### config.mk
export PLATFORM = asap7
export DESIGN_NAME = alu_seq
export DESIGN_NICKNAME = d
export VERILOG_FILES = /design/src/rtl/alu_seq.sv
export SDC_FILE = /design/constraint.sdc
export NUM_CORES = 1
export LEC_CHECK = 0
export ABC_AREA = 1
export BUFFER_PORTS_ARGS = -buffer_cell BUFx2_ASAP7_75t_R
export CAP_MARGIN = 20
export CORE_ASPECT_RATIO = 1.25
export CORE_MARGIN = 0.5
export CORE_UTILIZATION = 34
export CORNER = TC
export CTS_CLUSTER_DIAMETER = 20
export DETAILED_ROUTE_END_ITERATION = 10
export GPL_TIMING_DRIVEN = 0
export SLEW_MARGIN = 10
export SYNTH_ARGS = -nofsm -noshare
export SYNTH_HDL_FRONTEND = slang
export SYNTH_SLANG_ARGS = --single-unit
export TNS_END_PERCENT = 10
### constraint.sdc
# times in ps, capacitances in fF
create_clock -name clk -period 1010 [get_ports clk]
set_input_delay 303 -clock clk [delete_from_list [all_inputs] [get_ports clk]]
set_output_delay 303 -clock clk [all_outputs]
set_load 3 [all_outputs]
### src/rtl/alu_seq.sv
// Handshaked ALU: captures a/b/s on in_valid&&in_ready and holds a 2*WIDTH-bit result plus zero/carry flags.
// Latency: 1 cycle for logic/arith ops, WIDTH+1 cycles for MUL (shift-add, one multiplier bit per cycle).
// Backpressure: DONE holds y/flags until out_ready; in_ready is low while BUSY or DONE, so nothing is queued.
module alu_seq #(
    parameter int WIDTH = 4
) (
    input  logic                 clk,
    input  logic                 rst_n,
    input  logic                 in_valid,
    output logic                 in_ready,
    input  logic [WIDTH-1:0]     a,
    input  logic [WIDTH-1:0]     b,
    input  logic [2:0]           s,
    output logic                 out_valid,
    input  logic                 out_ready,
    output logic [2*WIDTH-1:0]   y,
    output logic                 zero,
    output logic                 carry
);
    localparam int RW = 2 * WIDTH;
    localparam int CW = $clog2(WIDTH);

    localparam logic [2:0] OP_ADD = 3'b000;
    localparam logic [2:0] OP_SUB = 3'b001;
    localparam logic [2:0] OP_MUL = 3'b010;
    localparam logic [2:0] OP_AND = 3'b011;
    localparam logic [2:0] OP_OR  = 3'b100;
    localparam logic [2:0] OP_XOR = 3'b101;
    localparam logic [2:0] OP_SHL = 3'b110;
    localparam logic [2:0] OP_NOT = 3'b111;

    typedef enum logic [1:0] {
        IDLE = 2'b00,
        BUSY = 2'b01,
        DONE = 2'b10
    } state_t;

    state_t          r_state;
    state_t          w_state_nxt;

    logic [RW-1:0]    r_y;
    logic             r_zero;
    logic             r_carry;
    logic [RW-1:0]    r_acc;
    logic [RW-1:0]    r_mcand;
    logic [WIDTH-1:0] r_mplier;
    logic [CW-1:0]    r_cnt;

    logic             w_accept;
    logic             w_mul_last;
    logic [WIDTH:0]   w_sum;
    logic [WIDTH:0]   w_diff;
    logic [RW-1:0]    w_a_ext;
    logic [RW-1:0]    w_b_ext;
    logic             w_shl_oor;
    logic [RW-1:0]    w_res;
    logic             w_carry;
    logic [RW-1:0]    w_acc_nxt;

    assign w_accept   = in_valid && (r_state == IDLE);
    assign w_mul_last = (r_state == BUSY) && (r_cnt == CW'(WIDTH - 1));

    assign w_sum     = {1'b0, a} + {1'b0, b};
    assign w_diff    = {1'b0, a} - {1'b0, b};
    assign w_a_ext   = {{WIDTH{1'b0}}, a};
    assign w_b_ext   = {{WIDTH{1'b0}}, b};
    assign w_shl_oor = (32'(b) >= 32'(RW));

    // Single-cycle result; MUL is produced by the iterative datapath instead.
    always_comb begin
        w_res   = '0;
        w_carry = 1'b0;
        case (s)
            OP_ADD: begin
                w_res   = {{(WIDTH-1){1'b0}}, w_sum};
                w_carry = w_sum[WIDTH];
            end
            OP_SUB: begin
                w_res   = {{WIDTH{1'b0}}, w_diff[WIDTH-1:0]};
                w_carry = w_diff[WIDTH];
            end
            OP_MUL: w_res = '0;
            OP_AND: w_res = w_a_ext & w_b_ext;
            OP_OR:  w_res = w_a_ext | w_b_ext;
            OP_XOR: w_res = w_a_ext ^ w_b_ext;
            OP_SHL: w_res = w_shl_oor ? '0 : (w_a_ext << b);
            OP_NOT: w_res = {{WIDTH{1'b0}}, ~a};
            default: w_res = '0;
        endcase
    end

    assign w_acc_nxt = r_acc + (r_mplier[0] ? r_mcand : '0);

    always_ff @(posedge clk or negedge rst_n) begin
        if (!rst_n) begin
            r_state <= IDLE;
        end else begin
            r_state <= w_state_nxt;
        end
    end

    always_comb begin
        w_state_nxt = r_state;
        case (r_state)
            IDLE: begin
                if (w_accept) begin
                    w_state_nxt = (s == OP_MUL) ? BUSY : DONE;
                end
            end
            BUSY: begin
                if (w_mul_last) begin
                    w_state_nxt = DONE;
                end
            end
            DONE: begin
                if (out_ready) begin
                    w_state_nxt = IDLE;
                end
            end
            default: w_state_nxt = IDLE;
        endcase
    end

    // y/flags only change on a non-MUL accept or the last multiply iteration, so they hold through DONE and IDLE.
    always_ff @(posedge clk or negedge rst_n) begin
        if (!rst_n) begin
            r_y      <= '0;
            r_zero   <= 1'b0;
            r_carry  <= 1'b0;
            r_acc    <= '0;
            r_mcand  <= '0;
            r_mplier <= '0;
            r_cnt    <= '0;
        end else if (w_accept) begin
            if (s == OP_MUL) begin
                r_acc    <= '0;
                r_mcand  <= w_a_ext;
                r_mplier <= b;
                r_cnt    <= '0;
            end else begin
                r_y     <= w_res;
                r_zero  <= (w_res == '0);
                r_carry <= w_carry;
            end
        end else if (r_state == BUSY) begin
            r_acc    <= w_acc_nxt;
            r_mcand  <= r_mcand << 1;
            r_mplier <= r_mplier >> 1;
            r_cnt    <= r_cnt + 1'b1;
            if (w_mul_last) begin
                r_y     <= w_acc_nxt;
                r_zero  <= (w_acc_nxt == '0);
                r_carry <= 1'b0;
            end
        end
    end

    assign in_ready  = (r_state == IDLE);
    assign out_valid = (r_state == DONE);
    assign y         = r_y;
    assign zero      = r_zero;
    assign carry     = r_carry;

endmodule

# Word-level counts from Yosys, hierarchy flattened

Index checks and enable logic that the tools add are counted.

Register bits after elaboration: 34
Input port bits: 15

Add/subtract/negate cells: 4
$lt $le $gt $ge: 1
Equal/unequal tests: 15
Shift operators: 1
Mux-type cells: 33
Bitwise operators: 4
Reduce and logical (&&, ||, !) cells: 11

Operators by type and width:

| kind                 | count |
|---|---|
| $mux W8              | 12 |
| $pmux W8 S8          | 1 |
| $logic_not A8 Y1     | 2 |
| $mux W2              | 7 |
| $eq A3 B3 Y1 const B | 4 |
| $mux W4              | 3 |
| $add A8 B8 Y8        | 1 |
| $mux W1              | 8 |
| $shl A4 B4 Y8        | 1 |
| $eq A3 B2 Y1 const B | 2 |
| $ne A2 B1 Y1 const B | 3 |
| $pmux W2 S3          | 1 |
| $reduce_and A3 Y1    | 2 |
| $add A4 B4 Y5        | 1 |
| $sub A4 B4 Y5        | 1 |
| $and A4 B4 Y4        | 1 |
| $eq A2 B2 Y1 const B | 2 |
| $ge A4 B4 Y1 const B | 1 |
| $ne A2 B2 Y1 const B | 2 |
| $not A4 Y4           | 1 |
| $or A4 B4 Y4         | 1 |
| $reduce_bool A2 Y1   | 2 |
| $xor A4 B4 Y4        | 1 |
| $eq A3 B1 Y1 const B | 1 |
| other kinds (7)      | 8 |

# Depth between registers and ports, before layout

Depth in word-level cells: 6
Depth in mapped cells: 13
Mapped depth without buffers: 12

# Least setup slack after synthesis

No wires, ideal clock.

Kind: input port to flip-flop
Start: in a[0]
End: reg r_zero, in the netlist zero
Data arrival time: 524.1 ps
Required time: 987.7 ps
Slack: 463.6 ps
Cell stages on the path: 12
Buffers on the path: 1
Cell sequence: BUFx2 > NAND2x1 > NAND2x1 > AO21x1 > FAx1 > OR4x1 > OAI21x1 > NOR2x1 > OAI21x1 > NOR3x1 > AOI21x1 > AOI21x1

Cells in the longest elaborated chain, start to end: 6
Elaborated cells between the ends (all ways): 12
Those cells by class: add/sub: 2; shift: 1; mux: 4; bitwise: 4; reduce/logical: 1

RTL lines:

| what                 | RTL line | text |
|---|---|---|
| from (decl)          | 11       | `input logic [WIDTH-1:0] a,` |
| $shl A4 B4 Y8        | 86       | `OP_SHL: w_res = w_shl_oor ? '0 : (w_a_ext << b);` |
| $mux W8              | 86       |  |
| $pmux W8 S8 *        | 73       | `case (s)` |
| $logic_not A8 Y1 *   | 142      | `r_zero <= (w_res == '0);` |
| $mux W1 *            | 135      | `if (s == OP_MUL) begin` |
| $mux W1 *            | 134      | `end else if (w_accept) begin` |
| to (signal assigned) | 142      |  |
| to (signal assigned) | 152      | `r_zero <= (w_acc_nxt == '0);` |
| to (decl)            | 42       | `logic r_zero;` |

Mark *: on every way between the ends. The rest lies on a longest branch, timed or not. The select of a mux whose other input is x is not followed.
A chain may end at the register's enable or synchronous reset.

# Worst setup path in the final report

Start: in b[1]
End: reg r_zero, in the netlist zero

Cells in the longest elaborated chain, start to end: 6
Elaborated cells between the ends (all ways): 12
Those cells by class: add/sub: 2; order compare: 1; shift: 1; mux: 4; bitwise: 3; reduce/logical: 1

RTL lines:

| what                                                 | RTL line | text |
|---|---|---|
| from (decl)                                          | 12       | `input logic [WIDTH-1:0] b,` |
| $ge A4 B4 Y1 / $shl A4 B4 Y8 (equally long branches) | 67, 86   |  |
| $mux W8                                              | 86       |  |
| $pmux W8 S8 *                                        | 73       |  |
| $logic_not A8 Y1 *                                   | 142      |  |
| $mux W1 *                                            | 135      |  |
| $mux W1 *                                            | 134      |  |

Marked as above.

==> metrics.md <==
| Metric | Value |
|---|---|
| Combinational share of power | `0.541` |
| DP Worst Slack | `roughly 410 ps` |
| Largest cells by area after synthesis | `DFFASRHQNx1 (28%), NOR2x1 (8.4%), NAND2x1 (6.3%)` |
| Synth cell count leaders | `INVx1 (52), NOR2x1 (44), DFFASRHQNx1 (34)` |
| Syn Std Cell Area | `between 40 and 50 sq um` |
| Starting density of the core | `0.350` |
| Wire length of the first global-routing pass | `~1600 um` |
| Number of iterations in the first detailed-routing pass | `3` |
| Worst max-slew margin expressed relative to the limit | `0.482` |
| Worst-case vdd ir drop | `~1.5 mV` |
| Die Span X | `11.4 um` |
| Endpoint kind of the worst setup timing path | `flip-flop` |
| Synth-to-layout area growth | `14.5%` |
| Clock latency at the later pin of the worst-skew pair | `56 ps` |
| Post-Synthesis Mean Instance Area | `roughly 0.13 sq um` |
| Worst Clk Skew | `2.89 ps` |
| Die outline height | `14.0 um` |
| Max H-tree Level | `2` |
| Count of buffers inserted at the top-level ports | `20` |
| Static leakage | `between 0.03 and 0.04 uW` |
| Internal power of the cells | `roughly 130 uW` |
| Number of hold buffers added after cts | `0` |
| Drt first-iter violations | `31` |
| Maximum number of pins on one net before global-route repair | `35` |
| Overall power | `232 uW` |
| Min-Delay Startpoint | `y[4]$_DFFE_PN0P_` |
| Summed negative setup slack over all endpoints | `0 ps` |
| Share of power burned in registers | `0.319` |
| Share of total power consumed by net switching | `0.451` |
| TritonCTS clock tree | `built` |
| Dominant cell type by area after synthesis | `DFFASRHQNx1` |
| Start point of the critical path | `b[1]` |
| CORE AREA | `131 sq um` |
| Clock transition at path regs | `between 20 and 25 ps` |
| Vias in the first global route | `between 3000 and 4000` |
| Die ar. | `159 sq um` |
| Total Routing Usage GR | `0.0791` |
| Area share of the largest cell type after synthesis | `0.282` |
| Async set-or-reset flop fraction in the synthesized netlist | `1.00` |
| Switching pwr | `about 100 uW` |
| Cell with the most instances after synthesis | `INVx1` |
| Detailed-route via count | `3202` |
| Number of hold violations in the final report | `0` |
| Dpl hpwl | `768 um` |
| Max-cap violations | `0` |
| Maximum operating frequency | `about 1900 MHz` |
| Setup repair after global routing missed its margin | `no` |
| Post-CTS setup-driven buffer insertion count | `0` |
| Sequential cell area in the final layout | `~13 sq um` |
| Post-synth cell types | `42` |
| Count of antenna-violating nets left after detailed routing | `0` |
| Power density over the cells | `around 4400 mW/mm^2` |
| Sequential share of the synthesized area | `0.282` |
| Clock buffer depth | `2` |
| Fin worst setup slack | `475 ps` |
| Slew Viols, Final | `0` |
| Syn Inst Count | `~370` |
| R2r startpoint | `r_mplier[0]$_DFFE_PN0P_` |
| Top Ports | `27` |
| Filler cells | `684` |
| Startpoint Class | `primary input` |
| Number of gates given a new drive strength after cts | `0` |
| RePlAce Congestion | `between 0.5 and 0.6` |
| Cell Rows | `47` |
| Overflow left after global routing | `0` |
| Ys flop type | `DFFASRHQNx1` |
| Average routed wire per standard cell | `~1.8 um` |
| Cts bufs inserted | `5` |
| Share of post-route cells with drive strength above 1 | `0.237` |
| Diodes inserted | `0` |
| Fin Hold WS | `between 50 and 60 ps` |
| Hold WC Path Type | `reg2reg` |
| Yosys warning count | `1` |
| Post-route DRC violation count | `0` |
| Total length of routed wires | `around 950 um` |
| Status | `completed` |
| Critical Path AT | `574 ps` |
| Ratio of final minimum period to clock period | `0.530` |
| Min cycle time layout | `approximately 540 ps` |
| Number of setup violations in the final report | `0` |
| Clk root buf | `BUFx4` |
| Final Util | `0.400` |
| Multi-input combinational cell area | `28.2 sq um` |
| Slew of the pin with the lowest slew margin | `between 150 and 200 ps` |
| Clock share of power | `0.139` |
| Count of clock tree sinks | `34` |
| Final Net Count | `roughly 450` |
| Total of flip-flops plus latches after synthesis | `34` |
| Data required time of the critical path | `between 1000 and 1500 ps` |
| Type of the worst setup path | `in2reg` |
| Drt via density | `just over 6` |
| Maximum fanout count along the critical path | `10` |
## critical path, stage by stage
cell and delay (ps):
BUFx2 22, BUFx4f 31, INVx2 24, FAx1 62, NOR3x1 30, NOR2x1 16
NAND2x1 12, NOR2x1 15, OAI21x1 14, NOR3x1 16, AOI21x1 13, AOI21x1 14
## layer usage
layer,up-vias,track usage,wire length (um)
M4,23,0.0112,42
M2,1810,0.163,332
M3,109,0.183,554
M5,0,0.0194,20
M1,1260,-,-
M7,-,0,0
M6,0,0,0
## through the flow
stage               area, sq um  instances
finish                     52.4        520
global route               52.4        520
CTS                        52.4        520
detailed placement         51.4        512
global placement           51.4        512
floorplan                  47.2        398
## layout by cell type, fill, tap and decap left out, drive strengths merged, types with 9 or more instances in the layout
| master | instances |
|---|---|
| NAND2 | 40 |
| NOR2 | 50 |
| NOR3 | 11 |
| AO21 | 29 |
| DFFASRHQN | 34 |
| AND3 | 9 |
| AND2 | 12 |
| AOI21 | 20 |
| INV | 63 |
| TIEHI | 34 |
| BUF | 42 |
| OAI21 | 22 |
## state kept, by name (all words and copies together) (netlist names)
signal and cells:
zero 1, r_mcand 8, r_mplier 4, r_cnt 2
carry 1, r_acc 8, r_state 2, y 8
## power groups by stage
| stage | clock network (uW) | logic, uW | registers, uW |
|---|---|---|---|
| after global placement | 0 | 125 | 75.4 |
| after floorplan | 0 | 106 | 73.2 |
| after global routing | 33.8 | 132 | 75.5 |
| after detailed placement | 0 | 125 | 75.6 |
| after CTS | 32.8 | 126 | 74.5 |
| final | 32.4 | 126 | 74.2 |
## logic make-up after synthesis
logic type | share of synthesized area
AO/OA/AOI/OAI | 0.247
other | 0.000956
buffers and inverters | 0.100
adder cells (fa/ha/maj) | 0.0252
flip-flops | 0.282
XOR/XNOR | 0.0319
AND/OR/NAND/NOR | 0.313
## area by class of cell
cell class,count,area share
Tap cell,94,0.0523
Buffer,15,0.0309
Inverter,62,0.0568
Multi-Input combinational cell,253,0.539
Timing Repair Buffer,20,0.0278
Clock inverter,1,0.00139
Tie cell,34,0.0284
Clock buffer,7,0.0175
Sequential cell,34,0.246
## path summary, 6_finish.rpt
path	to	slack [ps]	cells after the start
worst max-delay path	zero$_DFFE_PN0P_	475	12
worst min-delay path	y[4]$_DFFE_PN0P_	56	1
worst max register to register	zero$_DFFE_PN0P_	614	10
worst min register to register	y[4]$_DFFE_PN0P_	56	1
max in group asynchronous	r_state[1]$_DFFE_PN0P_	702	1
min in group asynchronous	r_acc[5]$_DFFE_PN0P_	269	1
Power figures use the tool's default switching activity.
